<file path="config.mk">
export PLATFORM = asap7
export DESIGN_NAME = mips_ni_bridge
export DESIGN_NICKNAME = d
export VERILOG_FILES = /design/src/rtl/mips_ni_bridge.sv
export SDC_FILE = /design/constraint.sdc
export NUM_CORES = 1
export LEC_CHECK = 0
export BUFFER_PORTS_ARGS = -buffer_cell BUFx2_ASAP7_75t_R
export CORE_MARGIN = 3
export CORE_UTILIZATION = 52
export CORNER = TC
export DETAILED_ROUTE_END_ITERATION = 6
export PLACE_DENSITY = 0.89
export SYNTH_ARGS = -nofsm -noshare
export SYNTH_HDL_FRONTEND = slang
export SYNTH_SLANG_ARGS = --single-unit
export TNS_END_PERCENT = 10
</file>
<file path="constraint.sdc">
# times in ps, capacitances in fF
create_clock -name clk -period 230 [get_ports clk]
set_input_delay 46 -clock clk [delete_from_list [all_inputs] [get_ports clk]]
set_output_delay 46 -clock clk [all_outputs]
set_load 2 [all_outputs]
</file>
<file path="src/rtl/mips_ni_bridge.sv">
// Network-interface bridge between one MIPS core and its NoC router local port.
// TX: circular queue of core send requests, each sent as a head/tail flit pair.
// RX: reassembles head/tail packets and holds the payload until the core acks.
// Optional build macro SELF_LOOPBACK_EN: self-addressed entries bypass the
// router and are loaded straight into the RX holding register.
module mips_ni_bridge #(
  parameter int DATA_W    = 32,
  parameter int ADDR_W    = 2,
  parameter int TXQ_DEPTH = 4
) (
  input  logic              clk,
  input  logic              rst,
  input  logic [ADDR_W-1:0] node_id,
  input  logic              core_tx_valid,
  input  logic [DATA_W-1:0] core_tx_data,
  input  logic [ADDR_W-1:0] core_tx_dest,
  output logic              core_tx_ready,
  output logic              rtr_tx_valid,
  output logic [DATA_W+1:0] rtr_tx_flit,
  input  logic              rtr_tx_ready,
  input  logic              rtr_rx_valid,
  input  logic [DATA_W+1:0] rtr_rx_flit,
  output logic              rtr_rx_ready,
  output logic              core_rx_valid,
  output logic [DATA_W-1:0] core_rx_data,
  output logic [ADDR_W-1:0] core_rx_src,
  input  logic              core_rx_ack,
  output logic              proto_err
);

  localparam int PW   = $clog2(TXQ_DEPTH);
  localparam int CW   = PW + 1;
  localparam int PADW = DATA_W - 2 * ADDR_W;

  localparam logic [1:0] TY_HEAD = 2'b01;
  localparam logic [1:0] TY_TAIL = 2'b10;

  typedef enum logic [1:0] {
    T_IDLE, T_HEAD, T_TAIL
`ifdef SELF_LOOPBACK_EN
    , T_LOOP
`endif
  } tx_state_t;

  typedef enum logic [1:0] {R_IDLE, R_BODY, R_HOLD} rx_state_t;

  logic [DATA_W-1:0] r_q_data [TXQ_DEPTH];
  logic [ADDR_W-1:0] r_q_dest [TXQ_DEPTH];
  logic [PW-1:0]     r_wr_ptr, r_rd_ptr;
  logic [CW-1:0]     r_count, w_count_nxt;
  logic              r_tx_rdy;
  logic              w_push, w_pop, w_more, w_loop_take;

  tx_state_t         r_tx_state, w_tx_nxt;
  logic              w_tx_valid;
  logic [DATA_W+1:0] w_tx_flit;

  rx_state_t         r_rx_state, w_rx_nxt;
  logic [1:0]        w_rx_type;
  logic              w_rx_acc, w_rx_err, w_cap_src, w_deliver;
  logic [ADDR_W-1:0] r_src_cap, r_rx_src;
  logic [DATA_W-1:0] r_rx_data;
  logic              r_err;

  assign w_push = core_tx_valid && core_tx_ready;
  // Entries left after the current pop, counting a push in the same cycle.
  assign w_more = (r_count != CW'(1)) || w_push;

  // Queue occupancy for the next cycle.
  always_comb begin
    w_count_nxt = r_count;
    if (w_push && !w_pop)      w_count_nxt = r_count + CW'(1);
    else if (!w_push && w_pop) w_count_nxt = r_count - CW'(1);
  end

  // TX queue storage, pointers, count and registered not-full flag.
  always_ff @(posedge clk) begin
    if (rst) begin
      r_wr_ptr <= '0;
      r_rd_ptr <= '0;
      r_count  <= '0;
      r_tx_rdy <= 1'b0;
    end else begin
      if (w_push) begin
        r_q_data[r_wr_ptr] <= core_tx_data;
        r_q_dest[r_wr_ptr] <= core_tx_dest;
        r_wr_ptr           <= r_wr_ptr + PW'(1);
      end
      if (w_pop) r_rd_ptr <= r_rd_ptr + PW'(1);
      r_count  <= w_count_nxt;
      r_tx_rdy <= (w_count_nxt != CW'(TXQ_DEPTH));
    end
  end

`ifdef SELF_LOOPBACK_EN
  logic w_head_self, w_next_self;
  assign w_head_self = (r_q_dest[r_rd_ptr] == node_id);
  // The entry after the one being popped is either already queued or is the
  // one being pushed this very cycle (not yet visible in storage).
  assign w_next_self = (r_count > CW'(1)) ? (r_q_dest[r_rd_ptr + PW'(1)] == node_id)
                                          : (core_tx_dest == node_id);
`endif

  // TX state register.
  always_ff @(posedge clk) begin
    if (rst) r_tx_state <= T_IDLE;
    else     r_tx_state <= w_tx_nxt;
  end

  // TX next-state, flit formatting and pop generation.
  always_comb begin
    w_tx_nxt    = r_tx_state;
    w_tx_valid  = 1'b0;
    w_tx_flit   = '0;
    w_pop       = 1'b0;
    w_loop_take = 1'b0;
    case (r_tx_state)
      T_IDLE: begin
        if (r_count != '0) begin
`ifdef SELF_LOOPBACK_EN
          w_tx_nxt = w_head_self ? T_LOOP : T_HEAD;
`else
          w_tx_nxt = T_HEAD;
`endif
        end
      end
      T_HEAD: begin
        w_tx_valid = 1'b1;
        w_tx_flit  = {TY_HEAD, r_q_dest[r_rd_ptr], node_id, {PADW{1'b0}}};
        if (rtr_tx_ready) w_tx_nxt = T_TAIL;
      end
      T_TAIL: begin
        w_tx_valid = 1'b1;
        w_tx_flit  = {TY_TAIL, r_q_data[r_rd_ptr]};
        if (rtr_tx_ready) begin
          w_pop = 1'b1;
`ifdef SELF_LOOPBACK_EN
          w_tx_nxt = w_more ? (w_next_self ? T_LOOP : T_HEAD) : T_IDLE;
`else
          w_tx_nxt = w_more ? T_HEAD : T_IDLE;
`endif
        end
      end
`ifdef SELF_LOOPBACK_EN
      T_LOOP: begin
        if (r_rx_state == R_IDLE) begin
          w_loop_take = 1'b1;
          w_pop       = 1'b1;
          w_tx_nxt    = T_IDLE;
        end
      end
`endif
      default: w_tx_nxt = T_IDLE;
    endcase
  end

  assign core_tx_ready = r_tx_rdy && !rst;
  assign rtr_tx_valid  = w_tx_valid && !rst;
  assign rtr_tx_flit   = rst ? '0 : w_tx_flit;

  assign w_rx_type    = rtr_rx_flit[DATA_W+1:DATA_W];
  assign rtr_rx_ready = !rst && (r_rx_state != R_HOLD) && !w_loop_take;
  assign w_rx_acc     = rtr_rx_valid && rtr_rx_ready;

  // RX next-state and protocol-error detection.
  always_comb begin
    w_rx_nxt  = r_rx_state;
    w_rx_err  = 1'b0;
    w_cap_src = 1'b0;
    w_deliver = 1'b0;
    case (r_rx_state)
      R_IDLE: begin
        if (w_rx_acc) begin
          if (w_rx_type == TY_HEAD) begin
            w_cap_src = 1'b1;
            w_rx_nxt  = R_BODY;
          end else begin
            w_rx_err = 1'b1;
          end
        end
      end
      R_BODY: begin
        if (w_rx_acc) begin
          if (w_rx_type == TY_TAIL) begin
            w_deliver = 1'b1;
            w_rx_nxt  = R_HOLD;
          end else if (w_rx_type == TY_HEAD) begin
            w_cap_src = 1'b1;
            w_rx_err  = 1'b1;
          end else begin
            w_rx_err = 1'b1;
          end
        end
      end
      R_HOLD: begin
        if (core_rx_ack) w_rx_nxt = R_IDLE;
      end
      default: w_rx_nxt = R_IDLE;
    endcase
  end

  // RX state, captured source, held payload and error pulse.
  always_ff @(posedge clk) begin
    if (rst) begin
      r_rx_state <= R_IDLE;
      r_src_cap  <= '0;
      r_rx_src   <= '0;
      r_rx_data  <= '0;
      r_err      <= 1'b0;
    end else begin
      r_rx_state <= w_rx_nxt;
      r_err      <= w_rx_err;
      if (w_cap_src) r_src_cap <= rtr_rx_flit[DATA_W-ADDR_W-1 -: ADDR_W];
      if (w_deliver) begin
        r_rx_data <= rtr_rx_flit[DATA_W-1:0];
        r_rx_src  <= r_src_cap;
      end
      // Loopback only fires in R_IDLE with the router port blocked, so it
      // never collides with a delivery from the router.
      if (w_loop_take) begin
        r_rx_state <= R_HOLD;
        r_rx_data  <= r_q_data[r_rd_ptr];
        r_rx_src   <= node_id;
      end
    end
  end

  assign core_rx_valid = (r_rx_state == R_HOLD) && !rst;
  assign core_rx_data  = rst ? '0 : r_rx_data;
  assign core_rx_src   = rst ? '0 : r_rx_src;
  assign proto_err     = r_err && !rst;

endmodule

</file>
==> results_dict.tcl, run 1 <==
set metrics [dict create \
    grt_max_degree 40 \
    io_buffers 148 \
    grt_pass1_wl_mm 4.35 \
    core_area_um2 234 \
    htreeDepth 4 \
    hp-class "in2reg" \
    switching_share_pct 25.7 \
    gr-usage-all-layers_pct 7.26 \
    path_clk_slew_ps 18 \
    detail-route-antenna-nets 0 \
    syn_inst 973 \
    cts_buffers 17 \
    dp_slack_ps -35.1 \
    p_clk_share_pct 33.7 \
    required_ps 184 \
    min_period_ps 358 \
    syn-cell-area_um2 125 \
    wl_per_cell_um 2.10 \
    maxCapViolCount 0 \
    dpl.cell_count 1222 \
    gp_congestion 0.535 \
    setup_viol 103 \
    grt_setup_unrepaired "yes" \
    ys_async_sr_fraction_pct 0 \
    area_growth_syn_to_layout_pct 26.2 \
    clock-sinks 187 \
    grt_overflow 0 \
    p_int_uw 2020 \
    start_util_pct 53.4 \
    p_leak_uw 0.162 \
    path_delay_family "buffers and inverters" \
    skew_ps 6.01 \
    p_per_area_nw_per_um2 17300 \
    min_period_over_period_pct 155 \
    synthFlopType "DFFHQNx1" \
    yosysSeqAreaShare_pct 43.7 \
    grt_pass1_vias 8636 \
    relSlewSlack_pct 66.7 \
    dieArea_um2 462 \
    tightestPinTransition_ps 106 \
    worstSetupPathType "reg2out" \
    wl_mm 2.83 \
    cp_num_buf_inv 3 \
    p_comb_share_pct 18.4 \
    n_fill_cell 1005 \
    first_pass_iters 4 \
    clock_latency_ps 85 \
    setup_slack_ps -128 \
    pin_count 149 \
    drcViolationCount 0 \
    max-clock-path-buffers 2 \
    drive_above_1_share_pct 43.9 \
    worst-endpoint-arrival_ps 312 \
    slowest_delay_ps 74 \
    drt_iter0_drc 260 \
    setup.worst_path.start_class "flip-flop" \
    dp_hpwl_mm 1.98 \
    cp-end-kind "output pin" \
    vias 9111 \
    cp_slowest_cell "DFFHQNx3" \
    yosysTopAreaCell "DFFHQNx1" \
    die_width_um 21.5 \
    cts_tree "done" \
    fp.dieH_um 21.5 \
    syn_nets 1049 \
    synth_top_area_share_pct 43.7 \
    hold_violations 0 \
    outcome "finished with violations" \
    vdd_drop_max_uv 6920 \
    pwr-share-seq_pct 47.9 \
    synth_common_cells "187 x DFFHQNx1, 173 x NOR2x1, 121 x AO21x1" \
    avgViaCountPerCell 6.75 \
    tns_ps -4449 \
    antennaDiodeCount 0 \
    cp_cell_sequence "BUFx12f > BUFx6f > NAND2x1 > OA211x2 > OA21x2 > BUFx2" \
    cp_max_fo 15 \
    synth_cell_types 28 \
    syn_avg_cell_area_um2 0.128 \
    slew_violations 0 \
    violations "setup timing" \
    synth_seq_cells 187 \
    synth_warnings 1 \
    clockRootBuffer "BUFx4" \
    finalNetCount 1301 \
    std_cell_rows 56 \
    yosys-top-cells-area "DFFHQNx1 44%, NOR2x1 12%, OA211x2 9.6%" \
    p_sw_uw 699 \
    fin_cells 1349 \
    synth.most_common_cell "DFFHQNx1" \
    timing.fmax_mhz 2800 \
]
## per-stage QoR
step | power, uW | instance area (um^2) | hold slack (ps) | utilization [%]
finish | 2720 | 157 | 3.96 | 67.4
global route | 2790 | 157 | 0.226 | 67.4
CTS | 2720 | 156 | 0.0875 | 66.6
detailed placement | 1790 | 140 | 70.0 | 60.0
global placement | 1790 | 140 | 70.5 | 60.0
floorplan | 1710 | 126 | 54.2 | -
## power by group through the flow
| stage | Clock, uW | Combinational, uW | Sequential, uW |
|---|---|---|---|
| final | 918 | 500 | 1300 |
| after global routing | 950 | 526 | 1310 |
| after CTS | 924 | 491 | 1300 |
| after detailed placement | 0 | 459 | 1340 |
| after global placement | 0 | 450 | 1340 |
| after floorplan | 0 | 386 | 1330 |
## kinds of logic (layout without fill, tap and decap cells)
group	after synthesis	after routing	share of synthesized area (%)
flip-flops	187	187	43.7
AO/OA/AOI/OAI	296	296	24.3
buffers and inverters	164	428	8.53
AND/OR/NAND/NOR	321	321	22.8
XOR/XNOR	5	5	0.655
## flip-flops by register name (all words and copies together) (netlist names), named ones only
signal      flops
r_count         3
r_err           1
r_q_data      128
r_q_dest        8
r_rd_ptr        2
r_rx_data      32
r_rx_src        2
r_rx_state      2
r_src_cap       2
r_tx_rdy        1
r_tx_state      2
r_wr_ptr        2
## cells in the final DEF, fill, tap and decap left out, drive strengths merged, types with 2 or more instances in the layout
cell type / count
BUF: 329
DFFHQN: 187
NOR2: 173
AO21: 141
NAND2: 107
OA211: 103
INV: 95
OA21: 44
AND2: 11
AND3: 11
OR3: 8
XNOR2: 5
AND4: 4
CKINVDC: 4
OR2: 3
AO32: 3
OR4: 2
OA31: 2
AOI21: 2
## area by class of cell
cell class / instances / area [um^2] / share of cell area (%)
sequential: 187 / 54.6 / 34.7
inverter: 89 / 3.99 / 2.54
tap: 112 / 3.27 / 2.08
multi-input combinational: 622 / 60.2 / 38.3
clock inverter: 10 / 2.01 / 1.28
clock buffer: 21 / 5.12 / 3.25
timing repair buffer: 308 / 28.2 / 17.9
## metal layers
layer,global-route usage [%],wire length (um),share of wire (%)
M3,14.6,1360,48
M5,2.76,153,5.4
M6,0,0,0
M2,14.5,969,34
M4,3.51,345,12
M7,0,0,0
## worst reg2reg max path: stages, from the launching register on
cell and delay [ps]:
DFFHQNx1 64, INVx2 15, AND3x4 29, AND3x2 33
BUFx10 28, NOR2x1 40, AO21x2 27
## worst paths after layout
path,start,cells past startpoint,end,slack (ps)
worst min-delay path,core_tx_data[12],3,r_q_data[1][12],4
worst max register to register,r_tx_rdy,6,r_q_data[1][8],-12
worst max-delay path,flip-flop,6,rtr_tx_flit[17],-128
worst min register to register,r_rd_ptr[1],2,flip-flop,69
## what timing repair did
| item | 4_1_cts | 5_1_grt |
|---|---|---|
| cloned | 0 | 0 |
| hold buffers | 76 | 20 |
| gates resized for setup | 89 | 10 |
| setup buffers | 0 | 0 |
| pin swaps | 5 | 4 |
| endpoints found under the setup margin | 102 | 198 |
| hold endpoints to repair | 170 | 50 |
(Power assumes the default switching activity.)
==> run 2, diff against run 1 <==
--- a/config.mk
+++ b/config.mk
@@ -6,8 +6,10 @@
 export NUM_CORES = 1
 export LEC_CHECK = 0
 export BUFFER_PORTS_ARGS = -buffer_cell BUFx2_ASAP7_75t_R
+export CELL_PAD_IN_SITES_DETAIL_PLACEMENT = 1
+export CELL_PAD_IN_SITES_GLOBAL_PLACEMENT = 1
 export CORE_MARGIN = 3
-export CORE_UTILIZATION = 52
+export CORE_UTILIZATION = 41
 export CORNER = TC
 export DETAILED_ROUTE_END_ITERATION = 6
 export PLACE_DENSITY = 0.89
==> run 2 against run 1 <==
  * The flow still finishes with violations (setup timing)
  * Total power down 2.5%
  * Sequential cell count stayed put
  * Via count up 3.8%
  * Combinational power rose by 2%
  * Maximum frequency down 0.61%
  * Register-to-register slack worse by 12 ps
  * Clock skew down 0.46 ps
  * Sequential power barely moved
  * First-iteration DRC count is 29% lower
  * Clock-buffer cell count did not move
  * Critical endpoint is now rtr_tx_flit[22]
==> results_dict.tcl, run 2 (same netlist as run 1, synthesis figures left out) <==
set metrics [dict create \
    mostFrequentLayoutCells "213 x BUFx2, 185 x DFFHQNx1, 165 x NOR2x1" \
    slew_violations 0 \
    relSlewSlack_pct 71.0 \
    grt_max_degree 41 \
    min_period_over_period_pct 156 \
    core_area_um2 296 \
    clockRootBuffer "BUFx4" \
    antennaDiodeCount 0 \
    reg2reg_from "r_tx_rdy" \
    fp.dieH_um 23.4 \
    dp_slack_ps -36.5 \
    largest_reg_flops 128 \
    grt_overflow 0 \
    violations "setup timing" \
    die_width_um 23.4 \
    worst-endpoint-arrival_ps 314 \
    top_regs "r_q_data: 128 flops, r_rx_data: 32 flops, r_q_dest: 8 flops" \
    crit_top_cell "BUFx6f" \
    busiest_layer "M3" \
    vias 9455 \
    min_from "core_tx_data[7]" \
    timing.fmax_mhz 2780 \
    drive_above_1_share_pct 45.2 \
    drt_iter0_drc 185 \
    p_leak_uw 0.161 \
    m3_usage_pct 15.3 \
    setup_viol 122 \
    skew_ps 5.55 \
    vdd_drop_max_uv 8520 \
    final_common_cell "BUFx2" \
    io_buffers 148 \
    path_clk_slew_ps 19 \
    start_util_pct 42.2 \
    m2_usage_pct 13.6 \
    outcome "finished with violations" \
    total_power_uw 2650 \
    area_growth_syn_to_layout_pct 27.0 \
    setup.worst_path.start_class "flip-flop" \
    cts_buffers 17 \
    dp_hpwl_mm 2.17 \
    grt_setup_unrepaired "yes" \
    path_delay_family "buffers and inverters" \
    pin_count 149 \
    clock-sinks 187 \
    cp_slowest_cell "DFFHQNx3" \
    htreeDepth 4 \
    cp-end-kind "output pin" \
    wl_per_cell_um 2.42 \
    slowest_delay_ps 71 \
    hold_violations 0 \
    avgViaCountPerCell 6.84 \
    worstSetupPathType "reg2out" \
    first_pass_iters 4 \
    required_ps 184 \
    holdWs_ps 4.52 \
    setup_slack_ps -130 \
    post_cts.repair.setup_buffers 0 \
    largest_register "r_q_data" \
    min_period_ps 360 \
    tns_ps -4684 \
    gr-usage-all-layers_pct 7.08 \
    maxCapViolCount 0 \
    grt_pass1_wl_mm 5.02 \
    grt_pass1_vias 9213 \
    tightestPinTransition_ps 92.6 \
    cp_cell_sequence "BUFx6f > BUFx12f > NAND2x1 > OA211x2 > OA21x2 > BUFx6f" \
    dieArea_um2 550 \
    finalNetCount 1319 \
    wl_mm 3.35 \
    drcViolationCount 0 \
    hp-class "in2reg" \
    max-clock-path-buffers 2 \
    cp_num_buf_inv 3 \
    gp_congestion 0.539 \
    cp_max_fo 18 \
    clock_latency_ps 86 \
    detail-route-antenna-nets 0 \
    std_cell_rows 63 \
    cts_tree "done" \
    use_m4_pct 2.51 \
    p_per_area_nw_per_um2 16800 \
]
==> run 2: worst min-delay path, cell delays in order <==
cell and delay [ps]:
BUFx2 16, BUFx2 21, AO21x1 21
==> run 2: per-stage QoR <==
stage | cell area [um^2] | instances | util (%)
finish | 158 | 1382 | 53.6
global route | 158 | 1382 | 53.6
CTS | 156 | 1368 | 52.9
detailed placement | 141 | 1239 | 47.7
global placement | 141 | 1239 | 47.7
floorplan | 126 | 973 | -
==> run 2: worst paths after layout <==
path	slack (ps)	end	cells past startpoint
hold reg to reg	71	r_q_data[1][20]	2
hold / removal	5	r_q_data[3][7]	3
setup / recovery	-130	rtr_tx_flit[22]	6
setup reg to reg	-24	r_q_data[2][4]	6
==> run 2: repair_timing <==
action / 4_1_cts / 5_1_grt
hold endpoints to repair: 171 / 38
hold buffers: 97 / 14
resized for setup: 66 / 21
setup endpoints to repair: 164 / 220
pin swaps: 40 / 7
==> run 2: cell type report <==
type / instances / area [um^2]
Fill cell: 2022 / 137
Multi-Input combinational cell: 622 / 60.4
Sequential cell: 187 / 54.6
Timing Repair Buffer: 326 / 29.1
Clock buffer: 21 / 4.29
Inverter: 89 / 3.99
Tap cell: 126 / 3.67
Clock inverter: 11 / 2.38
==> run 2: power by group <==
part           switching [uW]  leakage, uW  internal [uW]
combinational             189        0.111            322
clock                     413      0.00822            425
sequential                115       0.0416           1190
==> run 2: layer usage <==
metal	up-vias	wire, um
M7	-	0
M2	5166	1210
M1	3748	-
M4	120	248
M5	0	184
M3	421	1710
M6	0	0
==> run 3, diff against run 2 <==
--- a/config.mk
+++ b/config.mk
@@ -13,6 +13,7 @@
 export CORNER = TC
 export DETAILED_ROUTE_END_ITERATION = 6
 export PLACE_DENSITY = 0.89
+export RECOVER_POWER = 100
 export SYNTH_ARGS = -nofsm -noshare
 export SYNTH_HDL_FRONTEND = slang
 export SYNTH_SLANG_ARGS = --single-unit
==> run 3 against run 2 <==
  * The run still ends with setup timing unresolved
  * Highest routed layer unchanged
  * Non-clock buffer count stayed put
  * Sequential share of layout area hardly changed
  * Largest cell class unchanged
  * Critical endpoint unchanged
  * Register-to-register slack better by 5 ps
  * Via count hardly changed
  * Clock power hardly changed
  * Final cell count stayed put
  * Global-route usage stayed put
  * Total power hardly changed
  * Worst setup slack stayed put
  * Sequential cell count stayed put
==> results_dict.tcl, run 3 (same netlist as run 1, synthesis figures left out) <==
set metrics [dict create \
    outcome "finished with violations" \
    violations "setup timing" \
    skew_ps 5.56 \
    p_per_area_nw_per_um2 16800 \
    io_buffers 148 \
    drcViolationCount 0 \
    htreeDepth 4 \
    cts_buffers 17 \
    wl_per_cell_um 2.42 \
    final_common_cell "BUFx2" \
    required_ps 184 \
    critPathCapture "rtr_tx_flit[22]" \
    p_comb_share_pct 19.2 \
    slew_violations 0 \
    std_cell_rows 63 \
    top_regs "r_q_data: 128 flops, r_rx_data: 32 flops, r_q_dest: 8 flops" \
    worstSetupPathType "reg2out" \
    grt_pass1_wl_mm 5.02 \
    mostFrequentLayoutCells "213 x BUFx2, 186 x DFFHQNx1, 165 x NOR2x1" \
    detail-route-antenna-nets 0 \
    grt_setup_unrepaired "yes" \
    setup.worst_path.start_class "flip-flop" \
    total_power_uw 2650 \
    wl_mm 3.35 \
    r2r_end "r_rx_data[18]" \
    p_sw_uw 717 \
    r2r_cells 6 \
    gr-usage-all-layers_pct 7.08 \
    clockRootBuffer "BUFx4" \
    start_util_pct 42.2 \
    post_cts.repair.setup_buffers 0 \
    hold_violations 0 \
    p_clk_share_pct 31.6 \
    gp_congestion 0.539 \
    die_width_um 23.4 \
    timing.fmax_mhz 2780 \
    largest_register "r_q_data" \
    avgViaCountPerCell 6.84 \
    cp-end-kind "output pin" \
    dp_hpwl_mm 2.17 \
    reg2reg_from "r_rx_state[1]" \
    dpl.cell_count 1239 \
    min_period_over_period_pct 156 \
    fp.dieH_um 23.4 \
    cp_max_fo 18 \
    antennaDiodeCount 0 \
    tightestPinTransition_ps 92.6 \
    pin_count 149 \
    setup_slack_ps -130 \
    pwr-share-seq_pct 49.2 \
    grt_overflow 0 \
    grt_pass1_vias 9213 \
    finalNetCount 1319 \
    clock-sinks 187 \
    regToRegSetupSlack_ps -19 \
    clock_latency_ps 86 \
    path_clk_slew_ps 19 \
    max-clock-path-buffers 2 \
    p_int_uw 1940 \
    setup_viol 131 \
    maxCapViolCount 0 \
    first_pass_iters 4 \
    drive_above_1_share_pct 45.0 \
    dieArea_um2 550 \
    hp-class "in2reg" \
    relSlewSlack_pct 71.0 \
    largest_reg_flops 128 \
    cts_tree "done" \
    switching_share_pct 27.0 \
    drt_iter0_drc 185 \
    vias 9452 \
    core_area_um2 296 \
    area_growth_syn_to_layout_pct 26.9 \
    grt_max_degree 41 \
    fin_cells 1382 \
    p_leak_uw 0.160 \
    worst-endpoint-arrival_ps 314 \
    vdd_drop_max_uv 8520 \
    min_period_ps 360 \
]
[run 3: cell count changes in the layout (fill, tap and decap cells not counted)]
cell,change
DFFHQNx1,+1
DFFHQNx2,-1
INVx1,+2
INVx2,-2
OR2x2,+1
OR2x6,-1
[run 3: area by class of cell]
cell class	instances	area, um^2
inverter	89	3.97
clock inverter	11	2.38
tap	126	3.67
sequential	187	54.6
timing repair buffer	326	29.1
clock buffer	21	4.29
fill	2024	137
multi-input combinational	622	60.4
[run 3: routing by layer]
layer  routed length [um]  GRT usage [%]  vias up
M3                   1710           15.3      421
M4                    248           2.51      120
M6                      0              0        0
M5                    184           2.83        0
M2                   1210           13.6     5163
M7                      0              0        -
M1                      -              -     3748
[run 3: timing repair]
item,CTS,global route
cloned,0,0
pin swaps,40,7
hold buffers,97,14
setup endpoints to repair,164,220
gates resized for setup,66,21
endpoints found under the hold margin,171,38
[run 3: power groups by stage]
| stage | clock, uW | combinational (uW) | sequential [uW] |
|---|---|---|---|
| floorplan | 0 | 386 | 1330 |
| global placement | 0 | 453 | 1340 |
| detailed placement | 0 | 462 | 1340 |
| CTS | 844 | 497 | 1300 |
| global route | 872 | 537 | 1310 |
| finish | 839 | 510 | 1310 |
[run 3: per-stage QoR]
stage	setup WS, ps	util [%]	hold slack [ps]	setup TNS [ps]	instance area, um^2
floorplan	-11.2	-	54.2	-767	126
finish	-130	53.5	4.52	-4814	158
CTS	-130	52.9	0.0376	-4624	156
global route	-139	53.5	0.0720	-6256	158
detailed placement	-36.5	47.7	70.7	-3786	141
global placement	-35.0	47.7	70.4	-3580	141
[run 3: worst min path at each step]
stage / cells after the start / endpoint / startpoint
3_3_place_gp: 2 / r_q_data[0][29] / r_q_data[0][29]
4_1_cts: 3 / r_q_data[2][11] / core_tx_data[11]
6_report: 3 / r_q_data[3][7] / core_tx_data[7]
5_1_grt: 3 / r_q_data[2][7] / core_tx_data[7]
2_1_floorplan: 1 / r_q_data[1][15] / core_tx_data[15]
3_5_place_dp: 2 / r_q_data[0][28] / r_q_data[0][28]
[run 3: worst max-delay path, cell delays in order (launching register included)]
cell and delay [ps]:
DFFHQNx3 71, BUFx6f 29, BUFx12f 24, NAND2x1 11
OA211x2 37, OA21x2 27, BUFx6f 18
